`config.mk`:
```
export PLATFORM = asap7
export DESIGN_NAME = bit_count_unit
export DESIGN_NICKNAME = d
export VERILOG_FILES = /design/src/rtl/bit_count_unit.sv
export SDC_FILE = /design/constraint.sdc
export NUM_CORES = 1
export LEC_CHECK = 0
export BUFFER_PORTS_ARGS = -buffer_cell BUFx4_ASAP7_75t_R
export CORE_MARGIN = 3
export CORE_UTILIZATION = 57
export CORNER = BC
export CTS_BUF_LIST = BUFx16f_ASAP7_75t_R
export CTS_CLUSTER_SIZE = 10
export DETAILED_ROUTE_END_ITERATION = 7
export PLACE_DENSITY = 0.81
export RECOVER_POWER = 25
export SYNTH_ARGS = -nofsm -noshare
export SYNTH_HDL_FRONTEND = slang
export SYNTH_SLANG_ARGS = --single-unit
export TNS_END_PERCENT = 50
```
`constraint.sdc`:
```
# times in ps, capacitances in fF
create_clock -name clk_i -period 350 [get_ports clk_i]
set_input_delay 35 -clock clk_i [delete_from_list [all_inputs] [get_ports clk_i]]
set_output_delay 35 -clock clk_i [all_outputs]
set_load 1 [all_outputs]
```
`src/rtl/bit_count_unit.sv`:
```
// bit_count_unit: iterative bit counter. It computes the population count of
// a DATA_WIDTH operand. When BIT_COUNT_ZERO_MODES_EN is defined, it also
// computes count-leading-zeros and count-trailing-zeros. The unit examines
// CHUNK_WIDTH bits per enabled cycle and stops early once the answer is known.
//
// Build option:
//   BIT_COUNT_ZERO_MODES_EN  builds the CLZ/CTZ modes. If it is undefined,
//                            mode_i is ignored and every request is a popcount.
//
// Ports:
//   clk_i         rising-edge clock
//   rst_i         synchronous active-high reset; takes effect even when clk_en_i = 0
//   clk_en_i      clock enable; when low, all state and outputs are frozen
//   operand_i     word to count, sampled on acceptance
//   mode_i        00 popcount, 01 CLZ, 10 CTZ, 11 popcount
//   data_valid_i  request strobe; sampled only while idle_o = 1
//   data_valid_o  high for the DONE cycle; result_o was just updated
//   idle_o        unit can accept a request this cycle
//   result_o      last completed count; holds until the next completion
module bit_count_unit #(
  parameter int unsigned DATA_WIDTH  = 32,
  parameter int unsigned CHUNK_WIDTH = 4
) (
  input  logic                          clk_i,
  input  logic                          rst_i,
  input  logic                          clk_en_i,
  input  logic [DATA_WIDTH-1:0]         operand_i,
  input  logic [1:0]                    mode_i,
  input  logic                          data_valid_i,
  output logic                          data_valid_o,
  output logic                          idle_o,
  output logic [$clog2(DATA_WIDTH):0]   result_o
);

  localparam int unsigned N_CHUNKS = DATA_WIDTH / CHUNK_WIDTH;
  localparam int unsigned RES_W    = $clog2(DATA_WIDTH) + 1;
  localparam int unsigned CNT_W    = (N_CHUNKS > 1) ? $clog2(N_CHUNKS) : 1;
  localparam logic [CNT_W-1:0] LAST_CHUNK = CNT_W'(N_CHUNKS - 1);

  typedef enum logic [1:0] {S_IDLE, S_COUNT, S_DONE} state_e;

  state_e                  state_q;
  logic [DATA_WIDTH-1:0]   data_q, data_d;
  logic [RES_W-1:0]        acc_q, acc_d;
  logic [RES_W-1:0]        result_q;
  logic [CNT_W-1:0]        cnt_q;
  logic                    finish_c;
  logic [CHUNK_WIDTH-1:0]  lo_chunk;

  assign lo_chunk = data_q[CHUNK_WIDTH-1:0];

  // Number of ones in one chunk.
  function automatic logic [RES_W-1:0] chunk_ones(input logic [CHUNK_WIDTH-1:0] c);
    logic [RES_W-1:0] n;
    n = '0;
    for (int i = 0; i < int'(CHUNK_WIDTH); i++) n = n + RES_W'(c[i]);
    return n;
  endfunction

`ifdef BIT_COUNT_ZERO_MODES_EN
  localparam logic [1:0] MODE_CLZ = 2'b01;
  localparam logic [1:0] MODE_CTZ = 2'b10;

  logic [1:0]              mode_q;
  logic [CHUNK_WIDTH-1:0]  hi_chunk;

  assign hi_chunk = data_q[DATA_WIDTH-1 -: CHUNK_WIDTH];

  // Leading zeros in a chunk; an all-zero chunk gives CHUNK_WIDTH.
  function automatic logic [RES_W-1:0] chunk_lz(input logic [CHUNK_WIDTH-1:0] c);
    logic [RES_W-1:0] n;
    n = RES_W'(CHUNK_WIDTH);
    for (int i = 0; i < int'(CHUNK_WIDTH); i++)
      if (c[i]) n = RES_W'(int'(CHUNK_WIDTH) - 1 - i);
    return n;
  endfunction

  // Trailing zeros in a chunk; an all-zero chunk gives CHUNK_WIDTH.
  function automatic logic [RES_W-1:0] chunk_tz(input logic [CHUNK_WIDTH-1:0] c);
    logic [RES_W-1:0] n;
    n = RES_W'(CHUNK_WIDTH);
    for (int i = int'(CHUNK_WIDTH) - 1; i >= 0; i--)
      if (c[i]) n = RES_W'(i);
    return n;
  endfunction
`else
  logic unused_mode;
  assign unused_mode = ^mode_i;
`endif

  // One COUNT step: next data, next accumulator, and whether the answer is complete.
  always_comb begin
    data_d   = data_q >> CHUNK_WIDTH;
    acc_d    = acc_q + chunk_ones(lo_chunk);
    finish_c = (cnt_q == LAST_CHUNK) || (data_d == '0);
`ifdef BIT_COUNT_ZERO_MODES_EN
    if (mode_q == MODE_CLZ) begin
      data_d   = data_q << CHUNK_WIDTH;
      acc_d    = acc_q + chunk_lz(hi_chunk);
      finish_c = (cnt_q == LAST_CHUNK) || (hi_chunk != '0);
    end else if (mode_q == MODE_CTZ) begin
      data_d   = data_q >> CHUNK_WIDTH;
      acc_d    = acc_q + chunk_tz(lo_chunk);
      finish_c = (cnt_q == LAST_CHUNK) || (lo_chunk != '0);
    end
`endif
  end

  // State machine and datapath registers; reset overrides the clock enable.
  always_ff @(posedge clk_i) begin
    if (rst_i) begin
      state_q  <= S_IDLE;
      data_q   <= '0;
      acc_q    <= '0;
      cnt_q    <= '0;
      result_q <= '0;
`ifdef BIT_COUNT_ZERO_MODES_EN
      mode_q   <= '0;
`endif
    end else if (clk_en_i) begin
      case (state_q)
        S_IDLE: begin
          if (data_valid_i) begin
            data_q  <= operand_i;
`ifdef BIT_COUNT_ZERO_MODES_EN
            mode_q  <= mode_i;
`endif
            acc_q   <= '0;
            cnt_q   <= '0;
            state_q <= S_COUNT;
          end
        end
        S_COUNT: begin
          data_q <= data_d;
          acc_q  <= acc_d;
          cnt_q  <= cnt_q + CNT_W'(1);
          if (finish_c) begin
            result_q <= acc_d;
            state_q  <= S_DONE;
          end
        end
        S_DONE:  state_q <= S_IDLE;
        default: state_q <= S_IDLE;
      endcase
    end
  end

  assign data_valid_o = (state_q == S_DONE);
  assign idle_o       = (state_q == S_IDLE);
  assign result_o     = result_q;

endmodule
```
== Yosys cells after proc, flatten, opt, wreduce, memory -nomap -nowiden ==
Cells that the tools add are included.

* Register bits after elaboration: 49
* Latch bits: 0
* Bits in writable memories: 0
* Memory bits (read-only): 0
* Input port bits: 38
* Output and inout bits: 8
* Logic and storage cells: 31
* Memories kept: 0

* $add $sub $neg: 5
* $mul: 0
* Div/mod/pow operators: 0
* Order comparisons: 0
* Equality and inequality tests: 5
* Shifts and indexed selects: 0
* Mux-type cells: 9
* Bitwise operators: 0
* Reduce and logical (&&, ||, !) cells: 7

{| class="wikitable"
|+ Operators with widths
! kind !! count
|-
| case mux 32 bit (2 select lines) || 1
|-
| logical NOT 32 bit || 1
|-
| 2-to-1 mux 32 bit || 1
|-
| case mux 6 bit (2 select lines) || 1
|-
| AND reduction 3 bit || 3
|-
| adder 6 x 4 -> 6 bit || 1
|-
| 2-to-1 mux 6 bit || 1
|-
| case mux 3 bit (2 select lines) || 1
|-
| adder 3 x 1 -> 4 bit || 1
|-
| 2-to-1 mux 2 bit || 2
|-
| inequality test 2 bit, second input constant || 2
|-
| case mux 2 bit (2 select lines) || 1
|-
| adder 2 x 1 -> 3 bit || 1
|-
| adder 3 x 1 -> 3 bit, second input constant || 1
|-
| equality test 3 bit, second input constant || 1
|-
| 2-to-1 mux 3 bit || 1
|-
| adder 1 x 1 -> 2 bit || 1
|-
| equality test 2 x 1 -> 1 bit, second input constant || 1
|-
| equality test 2 bit, second input constant || 1
|-
| logical NOT 2 bit || 1
|-
| nonzero test 2 bit || 1
|-
| logical OR 1 bit || 1
|}

== Depth between registers and ports, before layout ==
Gate-level depths: netlist of run 1.

* Depth in word-level cells: 5
* Gate-level depth with buffers: 9
* Gate-level depth less buffers: 9

== Worst setup path before layout of run 1 ==
OpenSTA, ideal clock, no wires.

* Path kind: reg-to-reg
* From: register data_q[1]
* To: register acc_q[5]
* Arrival: 242.4 ps
* Data required time: 335.0 ps
* Path slack: 92.6 ps
* Stages on the path, launching flop included: 10
* Path buffers: 0
* Path through: DFFHQNx1 > FAx1 > INVx1 > FAx1 > FAx1 > OR3x1 > NOR2x1 > XOR2x2 > OAI22x1 > AND2x2

* Longest elaborated chain between the ends: 5

{| class="wikitable"
|+ Ends and longest elaborated chain
! element !! RTL line !! RTL
|-
| start: declaration || 43 || <nowiki>logic [DATA_WIDTH-1:0] data_q, data_d;</nowiki>
|-
| start signal: assignment || 124 || <nowiki>data_q <= operand_i;</nowiki>
|-
| start signal: assignment || 134 || <nowiki>data_q <= data_d;</nowiki>
|-
| adder 1 x 1 -> 2 bit || 56 || <nowiki>for (int i = 0; i < int'(CHUNK_WIDTH); i++) n = n + RES_W'(c[i]);</nowiki>
|-
| adder 2 x 1 -> 3 bit || 56 ||
|-
| adder 3 x 1 -> 4 bit || 56 ||
|-
| adder 6 x 4 -> 6 bit || 94 || <nowiki>acc_d = acc_q + chunk_ones(lo_chunk);</nowiki>
|-
| case mux 6 bit (2 select lines) || 121 || <nowiki>case (state_q)</nowiki>
|-
| end signal: assignment || 114 || <nowiki>acc_q <= '0;</nowiki>
|-
| end signal: assignment || 128 || <nowiki>acc_q <= '0;</nowiki>
|-
| end signal: assignment || 135 || <nowiki>acc_q <= acc_d;</nowiki>
|-
| end: declaration || 44 || <nowiki>logic [RES_W-1:0] acc_q, acc_d;</nowiki>
|}

Every way passes these cells.
A chain may end at the register's enable or synchronous reset.

== Worst setup path in the final report of run 1 ==
Ends and elaborated chain as after synthesis.

==> results of run 1 <==
[cells in the mapped netlist, types with 4 or more instances]
master / n / area [um^2]
DFFHQNx1: 49 / 14.3
NAND2x1: 37 / 3.24
OA211x2: 34 / 3.97
AOI211x1: 28 / 4.90
INVx1: 23 / 1.01
BUFx2: 18 / 1.31
AND2x2: 11 / 0.962
AOI21x1: 8 / 0.933
AND4x1: 6 / 0.612
NOR2x1: 6 / 0.525
OA21x2: 6 / 0.612
OR2x2: 5 / 0.437
AO21x1: 4 / 0.350
AO22x1: 4 / 0.525
OAI22x1: 4 / 0.583
[sequential cells by signal (all words and copies together) (netlist names)]
name	count
data_q	32
acc_q	6
cnt_q	3
result_o	6
state_q	2
[through the flow]
| step | hold slack [ps] | util | cells | power (W) |
|---|---|---|---|---|
| 6_report | 30.0 | 0.699 | 360 | 0.000573 |
| 5_1_grt | 28.2 | 0.699 | 360 | 0.000585 |
| 4_1_cts | 29.0 | 0.702 | 360 | 0.000575 |
| 3_5_place_dp | 42.0 | 0.673 | 352 | 0.000360 |
| 3_3_place_gp | 41.8 | 0.669 | 351 | 0.000358 |
| 2_1_floorplan | 40.3 | - | 269 | 0.000337 |
[power by group through the flow]
stage	registers, W	clock network (W)	logic, W
after floorplan	0.000248	0	0.0000895
after global placement	0.000251	0	0.000107
after detailed placement	0.000251	0	0.000108
after CTS	0.000246	0.000219	0.000109
after global routing	0.000247	0.000226	0.000112
final	0.000246	0.000219	0.000107
[worst max-delay path, cell delays in order (launching register included)]
cell and delay [ps]:
DFFHQNx1 45, FAx1 43, INVx1 12, FAx1 22
FAx1 40, OR3x1 34, NOR2x1 11, XOR2x2 22
OAI22x1 11, AND2x2 18
[cells by family (layout without fill, tap and decap cells)]
logic type / count (synthesis) / in the layout / synth area share
flip-flops: 49 / 49 / 0.381
buffers and inverters: 45 / 78 / 0.0738
AND/OR/NAND/NOR: 80 / 80 / 0.197
adder cells (fa/ha/maj): 3 / 3 / 0.0163
AO/OA/AOI/OAI: 89 / 89 / 0.319
XOR/XNOR: 3 / 3 / 0.0128
[layout make-up]
class,instances,area (um^2)
clock inverter,3,0.219
clock buffer,5,1.60
tap,58,1.69
sequential,49,14.3
multi-input combinational,175,20.5
fill,324,19.0
timing repair buffer,46,4.68
inverter,24,1.08
[per-layer routing]
metal	vias to the layer above	part of all wire
M5	0	0.070
M1	1013	-
M6	0	0
M7	-	0
M4	28	0.10
M3	94	0.48
M2	1336	0.35
[worst min-delay path by stage]
stage	from	endpoint	slack [ps]
after floorplan	data_q[13]$_SDFFE_PP0P_	data_q[13]$_SDFFE_PP0P_	40
after global placement	data_q[8]$_SDFFE_PP0P_	data_q[8]$_SDFFE_PP0P_	42
after detailed placement	data_q[8]$_SDFFE_PP0P_	data_q[8]$_SDFFE_PP0P_	42
after CTS	clk_en_i	state_q[1]$_SDFFE_PP0P_	29
after global routing	clk_en_i	state_q[1]$_SDFFE_PP0P_	28
final	clk_en_i	state_q[1]$_SDFFE_PP0P_	30
==> results by group, run 1 <==
Setup path
  – Critical path peak fanout: 6
  – Crit path DAT: 291 ps
  – Crit path to: acc_q[5]$_SDFFE_PP0P_
  – FF-to-FF End: acc_q[5]$_SDFFE_PP0P_
  – R2R Setup Slk: 82 ps
  – Setup CP Type: flip-flop to flip-flop
  – RR Startpoint: data_q[1]$_SDFFE_PP0P_
  – Worst EP required: 372 ps
  – R2R cell count: 9
  – Nature of the critical path endpoint: flip-flop
  – Worst setup SP type: flip-flop
  – Crit. Startpoint: data_q[1]$_SDFFE_PP0P_

Clock tree
  – Post-CTS sizing: 0
  – H-tree levels: 2
  – CTS root buf: BUFx16f
  – CTS tree: built
  – CTS clock-pin slew for the worst setup and hold paths: 9 ps
  – Postcts setup bufs: 0
  – Clock Sinks: 49
  – Cts bufs inserted: 5
  – # hold bufs at CTS: 0
  – Clock Path Buffers: 2
  – Clk Latency, worst-skew pair: 33 ps

Route
  – Initial drt markers: 95
  – Pre-antenna DRT Iters: 4
  – Wire length on M3: 350 um
  – DRT M2 WL: 254 um
  – Wire length per cell: 2.03 um
  – DR DRC count: 0
  – Total wire length: 732 um
  – M4 WL post-DR: 76 um
  – Routed vias: 2,471
  – Antenna Nets Post-Route: 0
  – Drt via density: 6.86

STA
  – Worst-margin pin slew: 137 ps
  – Slew Viols, Final: 0
  – # setup viols final: 0
  – Post-layout min period: 268 ps
  – Period Utilization, post-route: 0.767
  – Highest clock rate: 3.72 GHz
  – Setup ws final: 81.5 ps
  – Hold Violations, Final: 0
  – Slew margin rel.: 0.571
  – Setup Skew: 2.50 ps
  – RSZ-0062 raised after global routing: no
  – Setup TNS: 0 ps

Floorplan
  – Initial Util: 0.596
  – Boundary pin count: 46
  – Die ar.: 199 um^2
  – Rows: 29
  – Chip Width: 14.1 um
  – Die H: 14.1 um
  – Core area: 63.0 um^2

Power and ir drop
  – Static leakage: 26.1 nW
  – Int Power: 0.000418 W
  – Logic gate share of total power: 0.187
  – Part of the power in registers: 0.430
  – Switching power: 0.000154 W
  – Net Sw Frac: 0.269
  – VDD IR-drop max: 3860 uV
  – Clk pwr share: 0.383
  – Power density cells: 13,000 mW/mm^2

Layout
  – Most common cell after layout, fill and taps aside: DFFHQNx1
  – Most frequent cells in the layout: DFFHQNx1, BUFx4, NAND2x1, OA211x2, AOI211x1
  – Post-layout net count: 342
  – Non-Filler Cell Area, Final: 44.0 um^2
  – Area grow syn2layout: 17.3%
  – Fraction of layout cells with a size suffix above 1: 0.401
  – Inserted Diodes: 0

Placement
  – Dpl cell area: 42.4 um^2
  – DP Wirelength: 535 um
  – Placer Congestion: 0.526
  – Post-placement setup slack: 78.6 ps
  – Port bufs: 43

Synthesis
  – Seq/Total Area, Yosys: 0.381
  – Cells after Synth: 269
  – Mapped Avg Cell Area: 0.140 um^2
  – Syn_nets: 310
  – Register bit total from synthesis: 49
  – Netlist cell types: 30
  – Syn Std Cell Area: 37.5 um^2
  – Synth warn: 1
  – Synth Flop Type: DFFHQNx1
  – Synth async-reset ratio: 0

Global route
  – Grt ovf: 0
  – M3 Track Usage GR: 0.0870
  – M4 Track Usage GR: 0.0255
  – Number of global-route vias before repair: 2,428
  – Gr usage total: 0.0451
  – GR peak layer: M2
  – First-pass GRT wire length: 1170 um
  – Largest net degree at the start of global routing: 44
  – M2 Track Usage GR: 0.0879

Run
  – Max-capacitance violation count: 0

Hold path
  – Hold depth: 3
  – Worst min-delay path class: input pin to flip-flop

Run status
  – Run status: complete, no violations
Power figures use the tool's default switching activity.
==> inputs of run 2 (changes only) <==
- clock period: 350 -> 260 ps (I/O delays scaled with it)
==> run 2 against run 1 <==
Against the previous run: global-route usage shrank 0.11 points; register-to-register slack lost 67 ps; setup slack lost 67 ps; cell count grew 0.83%; count of clock-buffer cells in the layout grew 1; sequential cell count is the same; combinational power grew 36%; non-clock buffer count grew 3; largest cell class unchanged.
==> results by group, run 2 (synthesis gave the netlist of run 1 again) <==
Setup path
  – Setup CP Type: flip-flop to flip-flop
  – R2R cell count: 9
  – Critical path peak fanout: 3
  – Worst EP required: 283 ps
  – RR Startpoint: data_q[1]$_SDFFE_PP0P_
  – FF-to-FF End: acc_q[5]$_SDFFE_PP0P_
  – Nature of the critical path endpoint: flip-flop
  – Worst setup SP type: flip-flop
  – Crit path DAT: 268 ps
  – R2R Setup Slk: 15 ps

Layout
  – Post-layout net count: 345
  – Non-Filler Cell Area, Final: 44.4 um^2
  – Fraction of layout cells with a size suffix above 1: 0.397
  – Area grow syn2layout: 18.4%
  – Most frequent cells in the layout: DFFHQNx1, BUFx4, NAND2x1, OA211x2, AOI211x1
  – Inserted Diodes: 0
  – Most common cell after layout, fill and taps aside: DFFHQNx1
  – Number of flip-flops in the largest register: 32
  – Fillers: 322
  – Non-filler cells in the finished layout: 363
  – Reg with most FFs: data_q

Placement
  – Port bufs: 43
  – Dpl cell area: 42.6 um^2
  – Placer Congestion: 0.528
  – DP Wirelength: 538 um
  – Placed cells: 355

STA
  – Highest clock rate: 4.07 GHz
  – Worst-margin pin slew: 132 ps
  – # setup viols final: 0
  – Setup Skew: 2.68 ps
  – RSZ-0062 raised after global routing: no
  – Slew margin rel.: 0.587
  – Post-layout min period: 245 ps
  – Fin Hold WS: 14.6 ps
  – Hold Violations, Final: 0
  – Period Utilization, post-route: 0.944
  – Slew Viols, Final: 0
  – Setup TNS: 0 ps

Floorplan
  – Die ar.: 199 um^2
  – Chip Width: 14.1 um
  – Rows: 29
  – Initial Util: 0.596
  – Core area: 63.0 um^2
  – Die H: 14.1 um
  – Boundary pin count: 46

Power and ir drop
  – Static leakage: 26.6 nW
  – VDD IR-drop max: 5310 uV
  – Power consumption: 0.000798 W
  – Power density cells: 18,000 mW/mm^2

Route
  – Routed vias: 2,481
  – Wire length per cell: 1.96 um
  – DR DRC count: 0
  – Antenna Nets Post-Route: 0
  – Total wire length: 713 um
  – Drt via density: 6.83
  – Pre-antenna DRT Iters: 4
  – Initial drt markers: 103

Clock tree
  – # hold bufs at CTS: 0
  – Clock Path Buffers: 2
  – H-tree levels: 2
  – Postcts setup bufs: 0
  – CTS root buf: BUFx16f
  – CTS tree: built
  – Post-CTS sizing: 0
  – CTS clock-pin slew for the worst setup and hold paths: 9 ps
  – Clk Latency, worst-skew pair: 32 ps
  – Clock Sinks: 49
  – Cts bufs inserted: 5

Global route
  – Grt ovf: 0
  – Gr usage total: 0.0439
  – Number of global-route vias before repair: 2,382
  – First-pass GRT wire length: 1140 um
  – Largest net degree at the start of global routing: 59

Hold path
  – Hold Crit Start: rst_i
  – Hold depth: 2
  – Worst min-delay path class: input pin to flip-flop
  – Hold endpoint: acc_q[2]$_SDFFE_PP0P_

Run
  – Max-capacitance violation count: 0

Run status
  – Run status: complete, no violations
[run 2: where the power goes]
part | total, W | switching [W] | internal (W)
Combinational | 0.000145 | 0.0000737 | 0.0000716
Sequential | 0.000331 | 0.0000190 | 0.000312
Clock | 0.000322 | 0.000110 | 0.000211
[run 2: cell type report]
type | instances | area [um^2] | share of cell area
clock buffer | 6 | 1.92 | 0.0433
clock inverter | 2 | 0.0875 | 0.00197
inverter | 24 | 1.08 | 0.0243
multi-input combinational | 175 | 20.4 | 0.459
sequential | 49 | 14.3 | 0.322
tap | 58 | 1.69 | 0.0381
timing repair buffer | 49 | 4.96 | 0.112
[run 2: how the worst max path moves through the flow]
| stage | endpoint | startpoint |
|---|---|---|
| after floorplan | acc_q[5]$_SDFFE_PP0P_ | data_q[1]$_SDFFE_PP0P_ |
| after global placement | acc_q[5]$_SDFFE_PP0P_ | data_q[1]$_SDFFE_PP0P_ |
| after detailed placement | acc_q[5]$_SDFFE_PP0P_ | data_q[1]$_SDFFE_PP0P_ |
| after CTS | acc_q[5]$_SDFFE_PP0P_ | data_q[1]$_SDFFE_PP0P_ |
| after global routing | result_o[5]$_SDFFE_PP0P_ | data_q[1]$_SDFFE_PP0P_ |
| final | acc_q[5]$_SDFFE_PP0P_ | data_q[1]$_SDFFE_PP0P_ |
[run 2: per-layer routing]
metal / global-route usage / up-vias / wire, um / part of all wire
M2: 0.0887 / 1332 / 257 / 0.36
M3: 0.0816 / 99 / 328 / 0.46
M1: - / 1019 / - / -
M5: 0.0222 / 0 / 51 / 0.072
M4: 0.0232 / 31 / 75 / 0.11
M6: 0 / 0 / 0 / 0
M7: 0 / - / 0 / 0
[run 2: critical path, cell delays in order, from the launching register on]
cell and delay [ps]:
DFFHQNx1 45, FAx1 41, INVx1 12, FAx1 23, FAx1 24, OR3x1 31, NOR2x1 11, XOR2x2 22
OAI22x1 10, AND2x2 17
[run 2: per-stage QoR]
| stage | util | setup slack (ps) |
|---|---|---|
| detailed placement | 0.676 | 8.02 |
| floorplan | - | 2.55 |
| global placement | 0.676 | 13.9 |
| CTS | 0.707 | 12.4 |
| global route | 0.705 | 1.65 |
| finish | 0.705 | 14.5 |
==> inputs of run 3 (changes only) <==
- PLACE_DENSITY: 0.81 -> 0.77
- REMOVE_ABC_BUFFERS: not set -> 1
==> run 3 against run 2 <==
Against the previous run: non-clock buffer count increased by 2; count of clock-buffer cells in the layout decreased by 1; worst hold slack better by 5.8 ps; sequential share of layout area hardly changed; final area hardly changed; die area unchanged; first-iteration DRC count shrank 15%; critical path depth unchanged; clock skew is 0.26 ps higher; via count rose by 1.7%; core utilization grew 0.070 points; register-to-register slack hardly changed; critical path type unchanged; largest power group unchanged.
==> results by group, run 3 (synthesis gave the netlist of run 1 again) <==
STA
  – Post-layout min period: 244 ps
  – Slew margin rel.: 0.688
  – # setup viols final: 0
  – Setup ws final: 16.0 ps
  – Highest clock rate: 4.10 GHz
  – Fin Hold WS: 20.4 ps
  – Hold Violations, Final: 0
  – Period Utilization, post-route: 0.938
  – Setup Skew: 2.95 ps
  – Slew Viols, Final: 0
  – Worst-margin pin slew: 99.8 ps
  – RSZ-0062 raised after global routing: no

Route
  – Antenna Nets Post-Route: 0
  – Drt via density: 6.91
  – Wire length per cell: 1.99 um
  – DR DRC count: 0
  – Total wire length: 727 um
  – Pre-antenna DRT Iters: 4
  – Initial drt markers: 88
  – Routed vias: 2,522

Setup path
  – Setup CP Type: flip-flop to flip-flop
  – Critical path peak fanout: 3
  – Worst setup SP type: flip-flop
  – Crit path DAT: 268 ps
  – Nature of the critical path endpoint: flip-flop
  – Worst EP required: 284 ps

Layout
  – Most common cell after layout, fill and taps aside: DFFHQNx1
  – Final core utilization: 0.706
  – Reg with most FFs: data_q
  – Fraction of layout cells with a size suffix above 1: 0.407
  – Number of flip-flops in the largest register: 32
  – Post-layout net count: 347
  – Most frequent cells in the layout: DFFHQNx1, BUFx4, NAND2x1, OA211x2, AOI211x1
  – Area grow syn2layout: 18.5%
  – Inserted Diodes: 0

Floorplan
  – Die ar.: 199 um^2
  – Chip Width: 14.1 um
  – Boundary pin count: 46
  – Core area: 63.0 um^2
  – Rows: 29
  – Initial Util: 0.596
  – Die H: 14.1 um

Power and ir drop
  – Net Sw Frac: 0.266
  – VDD IR-drop max: 5710 uV
  – Static leakage: 26.5 nW
  – Part of the power in registers: 0.431
  – Power density cells: 17,300 mW/mm^2
  – Switching power: 0.000204 W
  – Power consumption: 0.000768 W
  – Logic gate share of total power: 0.192
  – Clk pwr share: 0.377
  – Int Power: 0.000563 W

Clock tree
  – CTS clock-pin slew for the worst setup and hold paths: 10 ps
  – Clock Sinks: 49
  – Cts bufs inserted: 5
  – Clock Path Buffers: 2
  – Post-CTS sizing: 0
  – H-tree levels: 2
  – CTS tree: built
  – Postcts setup bufs: 0
  – CTS root buf: BUFx16f
  – # hold bufs at CTS: 0
  – Clk Latency, worst-skew pair: 33 ps

Global route
  – Grt ovf: 0
  – Gr usage total: 0.0461
  – Largest net degree at the start of global routing: 35
  – First-pass GRT wire length: 1190 um
  – Number of global-route vias before repair: 2,452

Hold path
  – Worst min-delay path class: input pin to flip-flop

Placement
  – Post-placement setup slack: 11.3 ps
  – DP Wirelength: 552 um
  – Placer Congestion: 0.552
  – Port bufs: 43

Run status
  – Run status: complete, no violations

Run
  – Max-capacitance violation count: 0
[run 3: power by group through the flow]
stage | Clock (W) | Sequential, W | Combinational, W
2_1_floorplan | 0 | 0.000335 | 0.000109
3_3_place_gp | 0 | 0.000338 | 0.000147
3_5_place_dp | 0 | 0.000338 | 0.000147
4_1_cts | 0.000292 | 0.000331 | 0.000148
5_1_grt | 0.000299 | 0.000332 | 0.000155
6_report | 0.000290 | 0.000331 | 0.000147
[run 3: cell type report]
class                   count  area [um^2]
well taps                  58         1.69
repair buffers             51         5.19
fillers                   350         18.5
clock inverters             3        0.175
multi-input cells         175         20.5
clock buffers               5         1.60
flip-flops and latches     49         14.3
inverters                  24         1.08
[run 3: final timing paths]
path	slack (ps)	cells past startpoint	from	to
worst max-delay path	16	9	data_q[1]$_SDFFE_PP0P_	acc_q[5]$_SDFFE_PP0P_
worst min-delay path	20	3	clk_en_i	state_q[1]$_SDFFE_PP0P_
worst max register to register	16	9	data_q[1]$_SDFFE_PP0P_	acc_q[5]$_SDFFE_PP0P_
worst min register to register	42	1	data_q[19]$_SDFFE_PP0P_	data_q[19]$_SDFFE_PP0P_
[run 3: metrics by stage]
step                      instances  TNS (ps)  instance area [um^2]
after detailed placement        357         0                  42.7
after global placement          357         0                  42.7
final                           365         0                  44.5
after global routing            365         0                  44.5
after floorplan                 248      -405                  35.8
after CTS                       365         0                  44.5
[run 3: critical path: stages (launching register included)]
cell      delay (ps)
DFFHQNx1          45
FAx1              41
INVx1             12
FAx1              22
FAx1              23
OR3x1             31
NOR2x1            11
XOR2x2            22
OAI22x1           11
AND2x2            18
[run 3: routing by layer]
metal,wire [um],GRT usage
M4,88,0.0253
M6,0,0
M3,327,0.0825
M7,0,0
M2,262,0.0951
M5,48,0.0242
